[config.mk]
export PLATFORM = ihp-sg13g2
export DESIGN_NAME = binary_to_bcd_converter_param
export DESIGN_NICKNAME = d
export VERILOG_FILES = /design/src/rtl/bcd_pkg.sv /design/src/rtl/bcd_digit_adjust.sv /design/src/rtl/binary_to_bcd_converter_param.sv
export SDC_FILE = /design/constraint.sdc
export NUM_CORES = 1
export LEC_CHECK = 0
export ABC_CLOCK_PERIOD_IN_PS = 1100
export BUFFER_PORTS_ARGS = -buffer_cell sg13g2_buf_2
export CORE_AREA = 20 20 135 138
export CTS_CLUSTER_SIZE = 6
export DETAILED_ROUTE_END_ITERATION = 10
export DIE_AREA = 0 0 155 158
export HOLD_SLACK_MARGIN = 0.08
export PLACE_DENSITY_LB_ADDON = 0.15
export SYNTH_ARGS = -nofsm -noshare
export SYNTH_HDL_FRONTEND = slang
export SYNTH_SLANG_ARGS = --single-unit
[constraint.sdc]
create_clock -name clk -period 1.1 [get_ports clk]
set_input_delay 0.165 -clock clk [delete_from_list [all_inputs] [get_ports clk]]
set_output_delay 0.165 -clock clk [all_outputs]
set_load 0.005 [all_outputs]
[src/rtl/bcd_pkg.sv]
// -----------------------------------------------------------------------------
// bcd_pkg
// Shared definitions for the parameterised binary-to-BCD converter:
//   - state_t        : converter FSM states (IDLE, CONVERT)
//   - DIGIT_W        : bits per BCD digit
//   - ADD3_THRESHOLD : digit value from which the +3 correction applies
//   - ADD3_VALUE     : correction added to a digit at or above the threshold
//   - min_digits()   : smallest digit count able to hold 2^bin_w - 1
// -----------------------------------------------------------------------------
package bcd_pkg;

   typedef enum logic {
      IDLE    = 1'b0,
      CONVERT = 1'b1
   } state_t;

   localparam int unsigned DIGIT_W        = 4;
   localparam int unsigned ADD3_THRESHOLD = 5;
   localparam int unsigned ADD3_VALUE     = 3;

   // Smallest d with 10^d > 2^bin_w - 1, i.e. ceil(bin_w * log10(2)).
   // 2^bin_w is never a power of ten for bin_w >= 1, so the ceiling equals
   // floor(bin_w * log10(2)) + 1. log10(2) is taken as 0.30103, which is
   // exact enough for any width this block will realistically see.
   function automatic int unsigned min_digits(input int unsigned bin_w);
      longint unsigned scaled;
      scaled = longint'(bin_w) * 64'd30103;
      return 32'(scaled / 64'd100000) + 32'd1;
   endfunction

endpackage : bcd_pkg

[src/rtl/bcd_digit_adjust.sv]
// -----------------------------------------------------------------------------
// bcd_digit_adjust
// One double-dabble correction cell: a BCD digit of 5 or more gets +3 so that
// the following left shift carries correctly into the next decimal digit.
// Ports:
//   digit_in  : BCD digit before correction
//   digit_out : corrected digit (digit_in + 3 if digit_in >= 5, else digit_in)
// -----------------------------------------------------------------------------
module bcd_digit_adjust
   import bcd_pkg::*;
(
   input  logic [DIGIT_W-1:0] digit_in,
   output logic [DIGIT_W-1:0] digit_out
);

   always_comb begin
      digit_out = digit_in;
      if (digit_in >= DIGIT_W'(ADD3_THRESHOLD)) begin
         digit_out = digit_in + DIGIT_W'(ADD3_VALUE);
      end
   end

endmodule : bcd_digit_adjust

[src/rtl/binary_to_bcd_converter_param.sv]
// -----------------------------------------------------------------------------
// binary_to_bcd_converter_param
// Sequential shift-and-add-3 (double dabble) binary-to-BCD converter. One input
// bit is consumed per clock; a conversion takes BIN_W cycles in CONVERT.
//
// Parameters:
//   BIN_W  : binary input width (>= 2)
//   DIGITS : number of BCD digits (10^DIGITS must exceed 2^BIN_W - 1)
//
// Ports:
//   clk               : clock, all state changes on the rising edge
//   reset             : asynchronous, active-high reset
//   start_conversion  : request, sampled only in IDLE
//   binary_data       : operand, captured on the edge that accepts start
//   busy              : high while converting
//   end_of_conversion : one-cycle pulse when bcd_data is updated
//   bcd_data          : result, digit 0 in [3:0], held until next completion
//   bcd_sign          : sign of the last result
//
// Build option:
//   BCD_SIGNED_EN : when defined, binary_data is two's complement; the
//                   magnitude is converted and bcd_sign reports the operand
//                   MSB. When undefined, bcd_sign is tied to 0.
// -----------------------------------------------------------------------------
module binary_to_bcd_converter_param
   import bcd_pkg::*;
#(
   parameter int unsigned BIN_W  = 8,
   parameter int unsigned DIGITS = 3
)
(
   input  logic                  clk,
   input  logic                  reset,
   input  logic                  start_conversion,
   input  logic [BIN_W-1:0]      binary_data,
   output logic                  busy,
   output logic                  end_of_conversion,
   output logic [4*DIGITS-1:0]   bcd_data,
   output logic                  bcd_sign
);

   localparam int unsigned BCD_W   = DIGIT_W * DIGITS;
   localparam int unsigned SR_W    = BIN_W + BCD_W;
   localparam int unsigned COUNT_W = $clog2(BIN_W);

   // Elaboration-time configuration checks.
   if (BIN_W < 2) begin : g_bad_bin_w
      $error("binary_to_bcd_converter_param: BIN_W must be at least 2");
   end
   if (DIGITS < min_digits(BIN_W)) begin : g_bad_digits
      $error("binary_to_bcd_converter_param: DIGITS too small for BIN_W");
   end

   state_t               state;
   state_t               next_state;
   logic                 accept;
   logic                 last_step;

   logic [SR_W-1:0]      shift_reg;
   logic [BCD_W-1:0]     adj_digits;
   logic [SR_W-1:0]      adjusted;
   logic [SR_W-1:0]      shifted;
   logic [COUNT_W-1:0]   count;
   logic [BIN_W-1:0]     magnitude;

   // ---------------------------------------------------------------------------
   // Operand conditioning
   // ---------------------------------------------------------------------------
`ifdef BCD_SIGNED_EN
   logic op_sign;
   logic sign_cap;

   assign op_sign = binary_data[BIN_W-1];
   // Negation on BIN_W bits: the most negative value maps to 2^(BIN_W-1).
   assign magnitude = op_sign ? (~binary_data + BIN_W'(1)) : binary_data;
`else
   assign magnitude = binary_data;
`endif

   // ---------------------------------------------------------------------------
   // Digit corrections, all evaluated in parallel from the registered value
   // ---------------------------------------------------------------------------
   for (genvar d = 0; d < DIGITS; d++) begin : g_digit
      bcd_digit_adjust u_adjust (
         .digit_in  (shift_reg[BIN_W + d*DIGIT_W +: DIGIT_W]),
         .digit_out (adj_digits[d*DIGIT_W +: DIGIT_W])
      );
   end

   always_comb begin
      adjusted = {adj_digits, shift_reg[BIN_W-1:0]};
      shifted  = adjusted << 1;
   end

   // ---------------------------------------------------------------------------
   // FSM
   // ---------------------------------------------------------------------------
   always_ff @(posedge clk or posedge reset) begin
      if (reset) begin
         state <= IDLE;
      end else begin
         state <= next_state;
      end
   end

   always_comb begin
      next_state = state;
      accept     = 1'b0;
      last_step  = 1'b0;
      busy       = 1'b0;
      case (state)
         IDLE: begin
            if (start_conversion) begin
               accept     = 1'b1;
               next_state = CONVERT;
            end
         end
         CONVERT: begin
            busy = 1'b1;
            if (count == COUNT_W'(BIN_W - 1)) begin
               last_step  = 1'b1;
               next_state = IDLE;
            end
         end
         default: begin
            next_state = IDLE;
         end
      endcase
   end

   // ---------------------------------------------------------------------------
   // Datapath
   // ---------------------------------------------------------------------------
   always_ff @(posedge clk or posedge reset) begin
      if (reset) begin
         shift_reg         <= '0;
         count             <= '0;
         bcd_data          <= '0;
         end_of_conversion <= 1'b0;
      end else begin
         end_of_conversion <= 1'b0;
         if (accept) begin
            shift_reg <= {{BCD_W{1'b0}}, magnitude};
            count     <= '0;
         end else if (busy) begin
            shift_reg <= shifted;
            count     <= count + COUNT_W'(1);
            if (last_step) begin
               bcd_data          <= shifted[SR_W-1 -: BCD_W];
               end_of_conversion <= 1'b1;
            end
         end
      end
   end

`ifdef BCD_SIGNED_EN
   // Sign is captured with the operand and only published with the result.
   always_ff @(posedge clk or posedge reset) begin
      if (reset) begin
         sign_cap <= 1'b0;
         bcd_sign <= 1'b0;
      end else begin
         if (accept) begin
            sign_cap <= op_sign;
         end
         if (last_step) begin
            bcd_sign <= sign_cap;
         end
      end
   end
`else
   assign bcd_sign = 1'b0;
`endif

endmodule : binary_to_bcd_converter_param

==> results.tsv, run 1 <==
stage	metric	value	unit
outcome	status	finished, final reports clean	
cells_and_area	max FFs per register	20	
placement	DP Cell Count	215	
flow_run	max-cap violations	0	
worst_setup_path	crit path DAT	1.06	ns
yosys	Yosys cell types	24	
route	remaining antenna violation count	0	
worst_setup_path	Critical R2R Launch	count[1]	
worst_setup_path	r2r endpoint	bcd_data[10]	
worst_setup_path	worst-path maximum fanout	5	
global_routing	vias in the first global route	1422	
worst_setup_path	crit path to	bcd_data[10]	
route	WL/cell	25.30	microns
worst_setup_path	Crit path max-delay family	buffers and inverters	
worst_setup_path	slowest cell on the critical path	dfrbpq_1	
global_routing	largest net degree at the start of global routing	9	
yosys	Synth Warn #	1	
worst_setup_path	Worst Path Required	1.20	ns
sta	post-route setup TNS	0	ns
sta	unrepaired setup endpoints after global routing	no	
sta	Tightest Pin Transition	0.1932	ns
yosys	Synth Area per Inst	17.99	sq um
pwr	leakage	601.0	nW
pwr	Peak VDD IR	16.63	mV
route	drt pass-1 iters	4	
global_routing	first-pass GRT wire length	9.108	mm
yosys	simple-gate share of the synthesized area	13.71	%
cells_and_area	non-filler instance count after layout	227	
placement	Port Buffers	24	
floorplan	initial core utilization	24.62	%
yosys	post-synthesis sequential area ratio	56.60	%
sta	ratio of final minimum period to clock period	87.24	%
placement	RD Place Congestion	0.5058	
sta	clk_skew	0.004469	ns
yosys	main combinational cell family by area after synthesis	compound AO/OA/AOI/OAI gates	
sta	final hold vios	0	
sta	endpoints failing setup	0	
worst_setup_path	crit start category	flop	
pwr	overall power	4.878	mW
worst_setup_path	R2R Setup Slk	0.14	ns
sta	fin crit period	0.9596	ns
cts	cts bufs inserted	9	
worst_setup_path	critical path class	flop to flop	
yosys	Mapped Area	0.003202	sq mm
floorplan	die area	0.02449	sq mm
floorplan	Well Taps	0	
yosys	Syn Nets	189	
worst_setup_path	Worst Setup End Kind	flop	
floorplan	Core Region	0.01301	sq mm
route	DR iter-0 viols	49	
cells_and_area	most common cell after layout, fill and taps aside	dfrbpq_1	
cts	clk sinks	37	
worst_setup_path	worst r2r path cells	5	
sta	Slew Limit Fails	0	
route	DR WL Metal3	2.874	mm
sta	FMAX	1042	MHz
route	residual DRC count	0	
floorplan	die width	155	microns
global_routing	initial antenna violation count	0	
sta	Hold WS	0.1171	ns
placement	DP Wirelength	4.338	mm
cells_and_area	Util after Layout	27.70	%
yosys	top_reg_cell synth	dfrbpq_1	
global_routing	Total GRT Usage	3.519	%
cells_and_area	Finished Cell Area	0.003603	sq mm
cts	CTS root buf	buf_4	
yosys	Syn Inst Count	178	
sta	pins over their fanout limit	0	
floorplan	Die Height	158	microns
placement	Placed Area	0.003455	sq mm
cells_and_area	commonest cells after routing, fill and taps aside	dfrbpq_1, buf_2, a21oi_1	
route	Detail Route Metal4 WL	37	microns
worst_setup_path	CP max stage delay	0.22	ns
min_path	HP Class	primary input to flop	
placement	pre-CTS setup slack	0.1557	ns
yosys	complex-gate fraction of the synthesized area	16.14	%
cts	CTS max path bufs	2	
global_routing	grt total ovfl	0	
worst_setup_path	crit path launch	count[1]	
route	via count	1303	
yosys	xor and xnor area share after synthesis	0.9066	%
cells_and_area	diode count	0	
cells_and_area	share of cells above drive strength 1	17.62	%
route	vias per cell	5.740	
worst_setup_path	cells along the critical path	nand4_1 -> buf_2 -> buf_1 -> a21oi_1 -> a22oi_1	
worst_setup_path	Worst path depth	5	
floorplan	Rows	30	
yosys	post-synthesis mux area share	6.233	%
sta	Slew HR	92.30	%
cells_and_area	nets@finish	237	
worst_setup_path	worst path bufs/invs	2	
route	wl on Metal2	2.831	mm
cts	Skew-Pair Late Insertion Delay	0.23	ns
cts	CTS H-tree lvls	3	
pwr	PD cells	1354	mW/mm^2
route	final wirelength	5.742	mm
yosys	Yosys reg bits	37	
cts	CTS clk-pin slew, worst paths	0.04	ns
cts	post-CTS setup buffer count	0	
cts	CTS tree	built	
floorplan	io pins	26	
cells_and_area	Layout area overhead	12.52	%
sta	worst setup slack after layout	0.1404	ns
layout make-up:
class | instances | area [sq um]
clock buffers | 9 | 130.6
repair buffers | 45 | 377.4
flip-flops and latches | 37 | 1813
tie cells | 1 | 7.258
multi-input cells | 121 | 1185
clock inverters | 3 | 16.33
inverters | 11 | 74.39
fillers | 897 | 9406
worst reg2reg max path, stage by stage, from the launching register on:
cell and delay [ns]:
dfrbpq_1 0.22, nand4_1 0.18, buf_2 0.17, buf_1 0.12
a21oi_1 0.08, a22oi_1 0.06
cells in the mapped netlist (2+ instances only):
library cell | instances | share of area [%]
a21o_1 | 3 | 1.2
a21oi_1 | 26 | 7.4
a22oi_1 | 4 | 1.4
and2_1 | 10 | 2.8
buf_1 | 3 | 0.68
buf_2 | 2 | 0.57
dfrbpq_1 | 37 | 57
inv_1 | 9 | 1.5
mux2_1 | 11 | 6.2
nand2_1 | 19 | 4.3
nand3_1 | 5 | 1.4
nand4_1 | 2 | 0.68
nor2_1 | 7 | 1.6
nor2b_1 | 5 | 1.4
o21ai_1 | 22 | 6.2
or2_1 | 4 | 1.1
xnor2_1 | 2 | 0.91
what timing repair did:
action | CTS | global route
hold buffers | 0 | 0
endpoints found under the setup margin | 0 | 1
resized for setup | 0 | 1
routing by layer:
| metal | vias up | part of all wire, % | global-route usage, % |
|---|---|---|---|
| Metal5 | - | 0 | 0 |
| Metal4 | 0 | 0.64 | 0 |
| Metal3 | 8 | 50 | 6.446 |
| Metal2 | 559 | 49 | 7.771 |
| Metal1 | 736 | - | - |
cells by family after synthesis:
group / after synthesis
other: 1
flip-flops: 37
AO/OA/AOI/OAI: 55
XOR/XNOR: 2
AND/OR/NAND/NOR: 53
multiplexers: 11
buffers and inverters: 19
worst min path at each step:
stage / startpoint / to / slack, ns / cells past startpoint
floorplan: count[2] / count[2] / 0.26 / 1
global placement: shift_reg[0] / shift_reg[1] / 0.28 / 2
detailed placement: shift_reg[0] / shift_reg[1] / 0.27 / 2
CTS: binary_data[0] / shift_reg[0] / 0.10 / 3
global route: binary_data[0] / shift_reg[0] / 0.1 / 3
finish: binary_data[0] / shift_reg[0] / 0.12 / 3
where the power goes:
part | total, mW | switching, mW | internal, mW
Clock | 0.618 | 0.310 | 0.308
Combinational | 1.34 | 0.663 | 0.673
Sequential | 2.92 | 0.294 | 2.63
Note: power is estimated with default switching activity, not from simulation.
==> run 2, diff against run 1 <==
--- a/config.mk
+++ b/config.mk
@@ -7,10 +7,11 @@
 export LEC_CHECK = 0
 export ABC_CLOCK_PERIOD_IN_PS = 1100
 export BUFFER_PORTS_ARGS = -buffer_cell sg13g2_buf_2
-export CORE_AREA = 20 20 135 138
+export CORE_AREA = 18 18 133 136
+export CTS_BUF_LIST = sg13g2_buf_16
 export CTS_CLUSTER_SIZE = 6
 export DETAILED_ROUTE_END_ITERATION = 10
-export DIE_AREA = 0 0 155 158
+export DIE_AREA = 0 0 151 154
 export HOLD_SLACK_MARGIN = 0.08
 export PLACE_DENSITY_LB_ADDON = 0.15
 export SYNTH_ARGS = -nofsm -noshare
==> run 2 against run 1 <==
Fmax is 5.6% higher. Setup slack gained 0.051 ns. Clock skew down 0.0025 ns. Sequential power is essentially flat. Wire length fell by 0.56%. Via count rose by 1.7%. Worst hold slack improved by 0.067 ns. Critical path type unchanged. Largest cell class unchanged. Largest power group unchanged.
==> results.tsv, run 2 (synthesized netlist as in run 1, its figures left out) <==
stage	metric	value	unit	change
cells_and_area	commonest cells after routing, fill and taps aside	dfrbpq_1, buf_2, a21oi_1		unchanged
sta	worst setup slack after layout	0.1911	ns	was 0.1404 ns
outcome	status	finished, final reports clean		unchanged
pwr	Peak VDD IR	11.40	mV	was 16.63 mV
cts	Hold Buf Count CTS	0		unchanged
cts	CTS root buf	buf_16		was buf_4
floorplan	die area	0.02325	sq mm	was 0.02449 sq mm
route	via count	1325		was 1303
sta	FMAX	1100	MHz	was 1042 MHz
cts	post-CTS setup buffer count	0		unchanged
floorplan	Rows	30		unchanged
placement	Port Buffers	24		unchanged
cells_and_area	diode count	0		unchanged
sta	Slew HR	91.84	%	was 92.30%
sta	fin crit period	0.9089	ns	was 0.9596 ns
flow_run	max-cap violations	0		unchanged
cells_and_area	most common cell after layout, fill and taps aside	dfrbpq_1		unchanged
cts	Skew-Pair Late Insertion Delay	0.16	ns	was 0.23 ns
pwr	leakage	590.3	nW	was 601.0 nW
floorplan	Die Height	154	microns	was 158 microns
cts	CTS tree	built		unchanged
floorplan	initial core utilization	24.62	%	unchanged
floorplan	io pins	26		unchanged
cts	post-cts sizing count	0		unchanged
global_routing	grt total ovfl	0		unchanged
floorplan	die width	151	microns	was 155 microns
worst_setup_path	R2R Setup Slk	0.19	ns	was 0.14 ns
global_routing	largest net degree at the start of global routing	9		unchanged
sta	pins over their fanout limit	0		unchanged
sta	final hold vios	0		unchanged
sta	clk_skew	0.002014	ns	was 0.004469 ns
min_path	WHS Path Cells	3		unchanged
cells_and_area	nets@finish	237		unchanged
sta	endpoints failing setup	0		unchanged
worst_setup_path	crit start category	flop		unchanged
worst_setup_path	worst r2r path cells	5		unchanged
sta	ratio of final minimum period to clock period	82.62	%	was 87.24%
worst_setup_path	Worst Path Required	1.13	ns	was 1.20 ns
cells_and_area	Util after Layout	30.18	%	was 27.70%
global_routing	first-pass GRT wire length	9.345	mm	was 9.108 mm
cells_and_area	max FFs per register	20		unchanged
worst_setup_path	crit path DAT	0.94	ns	was 1.06 ns
floorplan	Well Taps	0		unchanged
route	residual DRC count	0		unchanged
cells_and_area	storage element area	0.001813	sq mm	unchanged
cts	clk sinks	37		unchanged
cells_and_area	Layout area overhead	22.61	%	was 12.52%
placement	pre-CTS setup slack	0.1705	ns	was 0.1557 ns
cells_and_area	Finished Cell Area	0.003926	sq mm	was 0.003603 sq mm
cells_and_area	share of cells above drive strength 1	18.94	%	was 17.62%
global_routing	Total GRT Usage	3.701	%	was 3.519%
worst_setup_path	Critical R2R Launch	state		was count[1]
route	WL/cell	25.15	microns	was 25.30 microns
pwr	PD cells	1508	mW/mm^2	was 1354 mW/mm^2
sta	Slew Limit Fails	0		unchanged
cells_and_area	Multi-input gate area	0.001185	sq mm	unchanged
route	vias per cell	5.837		was 5.740
cts	CTS clk-pin slew, worst paths	0.02	ns	was 0.04 ns
cts	CTS H-tree lvls	3		unchanged
min_path	HP Class	primary input to flop		unchanged
global_routing	initial antenna violation count	0		unchanged
worst_setup_path	r2r endpoint	shift_reg[3]		was bcd_data[10]
cts	CTS max path bufs	2		unchanged
route	DR iter-0 viols	50		was 49
sta	post-route setup TNS	0	ns	unchanged
worst_setup_path	critical path class	flop to flop		unchanged
min_path	hold_sp	binary_data[0]		unchanged
floorplan	Core Region	0.01301	sq mm	unchanged
placement	Placed Area	0.003502	sq mm	was 0.003455 sq mm
cells_and_area	fill count	880		was 897
min_path	hold endpoint	shift_reg[0]		unchanged
placement	DP Wirelength	4.240	mm	was 4.338 mm
worst_setup_path	Worst Setup End Kind	flop		unchanged
worst_setup_path	worst-path maximum fanout	8		was 5
global_routing	vias in the first global route	1486		was 1422
route	final wirelength	5.710	mm	was 5.742 mm
placement	RD Place Congestion	0.4798		was 0.5058
sta	Tightest Pin Transition	0.2045	ns	was 0.1932 ns
route	drt pass-1 iters	4		unchanged
cts	cts bufs inserted	9		unchanged
sta	unrepaired setup endpoints after global routing	no		unchanged
route	remaining antenna violation count	0		unchanged
[run 2: area by class of cell]
type / count / share of cell area [%]
tie: 1 / 0.1848
timing repair buffer: 45 / 10.77
sequential: 37 / 46.16
clock inverter: 3 / 0.4159
clock buffer: 9 / 10.40
multi-input combinational: 121 / 30.18
inverter: 11 / 1.895
[run 2: worst max path at each step]
| stage | to | slack, ns | from | depth (start not counted) |
|---|---|---|---|---|
| 2_1_floorplan | bcd_data[0] | 0.08 | reset | 1 |
| 3_3_place_gp | bcd_data[6] | 0.19 | count[0] | 4 |
| 3_5_place_dp | shift_reg[1] | 0.17 | state | 5 |
| 4_1_cts | shift_reg[4] | 0.18 | state | 5 |
| 5_1_grt | shift_reg[2] | 0.07 | state | 5 |
| 6_report | shift_reg[3] | 0.19 | state | 5 |
[run 2: power by group]
part	switching (mW)	internal [mW]	total (mW)
clock network	0.455	1.19	1.65
registers	0.314	2.64	2.95
logic	0.640	0.680	1.32
total	1.41	4.51	5.92
[run 2: metrics by stage]
stage | hold WS (ns) | instances | power [mW]
2_1_floorplan | 0.2589 | 178 | 3.875
3_3_place_gp | 0.2725 | 215 | 4.327
3_5_place_dp | 0.2738 | 215 | 4.311
4_1_cts | 0.1737 | 227 | 5.997
5_1_grt | 0.1795 | 227 | 6.276
6_report | 0.1843 | 227 | 5.923
[run 2: layer usage]
metal / wire length (microns) / vias to the layer above / GRT usage [%] / share of wire (%)
Metal2: 2831 / 580 / 7.901 / 50
Metal5: 0 / - / 0 / 0
Metal4: 23 / 0 / 0 / 0.40
Metal1: - / 736 / - / -
Metal3: 2856 / 9 / 6.953 / 50
[run 2: worst max-delay path, stage by stage, from the launching register on]
cell      delay, ns
dfrbpq_1       0.22
buf_1          0.14
buf_2          0.14
buf_1          0.16
nand2_1        0.08
o21ai_1        0.04
==> run 3, diff against run 2 <==
--- a/config.mk
+++ b/config.mk
@@ -5,13 +5,14 @@
 export SDC_FILE = /design/constraint.sdc
 export NUM_CORES = 1
 export LEC_CHECK = 0
-export ABC_CLOCK_PERIOD_IN_PS = 1100
+export ABC_AREA = 1
+export ABC_CLOCK_PERIOD_IN_PS = 900
 export BUFFER_PORTS_ARGS = -buffer_cell sg13g2_buf_2
-export CORE_AREA = 18 18 133 136
+export CORE_AREA = 18 18 131 134
 export CTS_BUF_LIST = sg13g2_buf_16
 export CTS_CLUSTER_SIZE = 6
 export DETAILED_ROUTE_END_ITERATION = 10
-export DIE_AREA = 0 0 151 154
+export DIE_AREA = 0 0 149 152
 export HOLD_SLACK_MARGIN = 0.08
 export PLACE_DENSITY_LB_ADDON = 0.15
 export SYNTH_ARGS = -nofsm -noshare
==> constraint.sdc (replaced) <==
create_clock -name clk -period 0.9 [get_ports clk]
set_input_delay 0.135 -clock clk [delete_from_list [all_inputs] [get_ports clk]]
set_output_delay 0.135 -clock clk [all_outputs]
set_load 0.005 [all_outputs]
==> run 3 against run 2 <==
First-iteration DRC count is 14% lower. Via count shrank 5.1%. Flip-flop and latch count unchanged. Total power increased by 27%. Clock skew shrank 0.00071 ns. Fmax increased by 6.4%. Clock power is 22% higher. Core utilization up 0.20 points. Worst hold slack got worse by 0.043 ns. Largest cell class unchanged. Highest routed layer is now Metal3.
==> results.tsv, run 3 <==
stage	metric	value	unit	change
yosys	area share of the largest cell type after synthesis	57.88	%	was 56.60%
yosys	complex-gate fraction of the synthesized area	6.373	%	was 16.14%
route	wl on Metal2	2.820	mm	was 2.831 mm
floorplan	die area	0.02265	sq mm	was 0.02325 sq mm
worst_setup_path	critical path class	flop to flop		unchanged
floorplan	Die Height	152	microns	was 154 microns
yosys	Post-synth top cells	nand2_1, dfrbpq_1, inv_1, o21ai_1		was dfrbpq_1, a21oi_1, o21ai_1, nand2_1, mux2_1
worst_setup_path	crit path DAT	0.90	ns	was 0.94 ns
route	vias per cell	5.308		was 5.837
sta	Tightest Pin Transition	0.1476	ns	was 0.2045 ns
placement	Placed Area	0.003400	sq mm	was 0.003502 sq mm
cells_and_area	most common cell after layout, fill and taps aside	nand2_1		was dfrbpq_1
cells_and_area	Finished Cell Area	0.003870	sq mm	was 0.003926 sq mm
outcome	status	finished, final reports clean		unchanged
floorplan	die width	149	microns	was 151 microns
sta	unrepaired setup endpoints after global routing	yes		was no
sta	Hold WS	0.1414	ns	was 0.1843 ns
yosys	Yosys reg bits	37		unchanged
route	DR iter-0 viols	43		was 50
global_routing	vias in the first global route	1331		was 1486
floorplan	Rows	30		unchanged
sta	FMAX	1170	MHz	was 1100 MHz
placement	Port Buffers	24		unchanged
worst_setup_path	r2r endpoint	bcd_data[7]		was shift_reg[3]
global_routing	first-pass GRT wire length	8.460	mm	was 9.345 mm
cells_and_area	nets@finish	247		was 237
cts	CTS max path bufs	2		unchanged
cts	Skew-Pair Late Insertion Delay	0.16	ns	about the same
yosys	Syn Inst Count	188		was 178
cts	CTS tree	built		unchanged
cells_and_area	commonest cells after routing, fill and taps aside	nand2_1, dfrbpq_1, buf_2		was dfrbpq_1, buf_2, a21oi_1
yosys	Mapped Area	0.003132	sq mm	was 0.003202 sq mm
global_routing	largest net degree at the start of global routing	9		unchanged
yosys	simple-gate share of the synthesized area	24.28	%	was 13.71%
global_routing	grt total ovfl	0		unchanged
floorplan	Well Taps	0		unchanged
worst_setup_path	Worst Path Required	0.94	ns	was 1.13 ns
yosys	Synth area leader	dfrbpq_1		unchanged
min_path	hold_sp	binary_data[0]		unchanged
route	DR WL Metal3	2.547	mm	was 2.856 mm
cells_and_area	max FFs per register	20		unchanged
pwr	PD cells	1937	mW/mm^2	was 1508 mW/mm^2
sta	worst setup slack after layout	0.04559	ns	was 0.1911 ns
worst_setup_path	worst-path maximum fanout	8		unchanged
min_path	WHS Path Cells	3		unchanged
placement	RD Place Congestion	0.4786		was 0.4798
global_routing	Total GRT Usage	3.489	%	was 3.701%
route	WL/cell	22.65	microns	was 25.15 microns
cts	CTS root buf	buf_16		unchanged
placement	pre-CTS setup slack	-0.07870	ns	was 0.1705 ns
yosys	synth top area cells	dfrbpq_1, nand2_1, o21ai_1		was dfrbpq_1, a21oi_1, mux2_1
yosys	top_reg_cell synth	dfrbpq_1		unchanged
yosys	post-synthesis sequential area ratio	57.88	%	was 56.60%
route	drt pass-1 iters	3		was 4
cts	cts bufs inserted	9		unchanged
cells_and_area	Layout area overhead	23.58	%	was 22.61%
worst_setup_path	Critical R2R Launch	count[0]		was state
yosys	post-synthesis mux area share	1.738	%	was 6.233%
sta	Slew HR	94.11	%	was 91.84%
yosys	Synth Warn #	1		unchanged
min_path	HP Class	primary input to flop		unchanged
cts	Hold Buf Count CTS	0		unchanged
sta	Slew Limit Fails	0		unchanged
pwr	Peak VDD IR	12.88	mV	was 11.40 mV
cts	clk sinks	37		unchanged
sta	pins over their fanout limit	0		unchanged
cells_and_area	diode count	0		unchanged
worst_setup_path	worst r2r path cells	6		was 5
pwr	leakage	575.6	nW	was 590.3 nW
yosys	Yosys cell types	20		was 24
route	final wirelength	5.367	mm	was 5.710 mm
worst_setup_path	Worst Setup End Kind	flop		unchanged
yosys	Syn Nets	199		was 189
floorplan	initial core utilization	24.59	%	was 24.62%
route	remaining antenna violation count	0		unchanged
sta	endpoints failing setup	0		unchanged
placement	DP Cell Count	223		was 215
worst_setup_path	crit start category	flop		unchanged
worst_setup_path	R2R Setup Slk	0.05	ns	was 0.19 ns
global_routing	initial antenna violation count	0		unchanged
route	via count	1258		was 1325
sta	ratio of final minimum period to clock period	94.93	%	was 82.62%
cells_and_area	non-filler instance count after layout	237		was 227
yosys	top-count cell post-synth	nand2_1		was dfrbpq_1
yosys	Synth Area per Inst	16.66	sq um	was 17.99 sq um
route	Detail Route Metal4 WL	0	microns	was 23 microns
cts	CTS H-tree lvls	3		unchanged
route	residual DRC count	0		unchanged
sta	final hold vios	0		unchanged
placement	DP Wirelength	4.135	mm	was 4.240 mm
sta	clk_skew	0.001304	ns	was 0.002014 ns
cells_and_area	share of cells above drive strength 1	26.58	%	was 18.94%
pwr	overall power	7.495	mW	was 5.923 mW
floorplan	io pins	26		unchanged
yosys	xor and xnor area share after synthesis	2.317	%	was 0.9066%
min_path	hold endpoint	shift_reg[0]		unchanged
flow_run	max-cap violations	0		unchanged
cts	CTS clk-pin slew, worst paths	0.02	ns	about the same
yosys	main combinational cell family by area after synthesis	simple AND/OR/NAND/NOR gates		was compound AO/OA/AOI/OAI gates
floorplan	Core Region	0.01274	sq mm	was 0.01301 sq mm
sta	fin crit period	0.8544	ns	was 0.9089 ns
[run 3: final cells by class]
| type | count | area (sq um) |
|---|---|---|
| Clock inverter | 3 | 16.33 |
| Timing Repair Buffer | 42 | 410.1 |
| Fill cell | 864 | 8867 |
| Clock buffer | 9 | 408.2 |
| Tie cell | 1 | 7.258 |
| Inverter | 20 | 128.8 |
| Sequential cell | 37 | 1813 |
| Multi-Input combinational cell | 125 | 1087 |
[run 3: what timing repair did]
action,in CTS,in global routing
gates resized for setup,2,5
cloned,0,0
endpoints found under the setup margin,12,23
setup buffers,0,2
pin swaps,0,2
[run 3: routing by layer]
metal   global-route usage, %  share of wire (%)
Metal5                      0                  0
Metal2                  7.987                 53
Metal4                      0                  0
Metal3                  6.126                 47
[run 3: metrics by stage]
| step | setup TNS (ns) | util, % |
|---|---|---|
| 6_report | 0 | 30.38 |
| 3_3_place_gp | -0.8630 | 26.70 |
| 5_1_grt | 0 | 30.38 |
| 4_1_cts | 0 | 30.09 |
| 3_5_place_dp | -0.7274 | 26.70 |
| 2_1_floorplan | 0 | - |
[run 3: worst max path at each step]
| stage | startpoint | to | slack (ns) |
|---|---|---|---|
| floorplan | state | bcd_data[3] | 0.11 |
| global placement | state | shift_reg[16] | -0.09 |
| detailed placement | state | shift_reg[8] | -0.08 |
| CTS | state | busy | 0.02 |
| global route | state | shift_reg[8] | 0.0003 |
| finish | count[0] | bcd_data[7] | 0.05 |
[run 3: worst max-delay path, stage by stage (launching register included)]
cell and delay [ns]:
dfrbpq_1 0.20, nand2_2 0.07, nor2b_2 0.08, nand2_2 0.11
inv_8 0.05, buf_8 0.08, mux2_1 0.15
[run 3: cell families after synthesis]
group,count (synthesis)
xor gates and xnor gates,5
DFF,37
other,1
AOI/OAI and AO/OA,22
muxes,3
and+or+nand+nor,95
buffers and inverters,25
[run 3: where the power goes]
group | internal, mW | total [mW] | switching [mW]
sequential | 3.30 | 3.56 | 0.251
clock | 1.46 | 2.01 | 0.549
combinational | 0.871 | 1.93 | 1.06
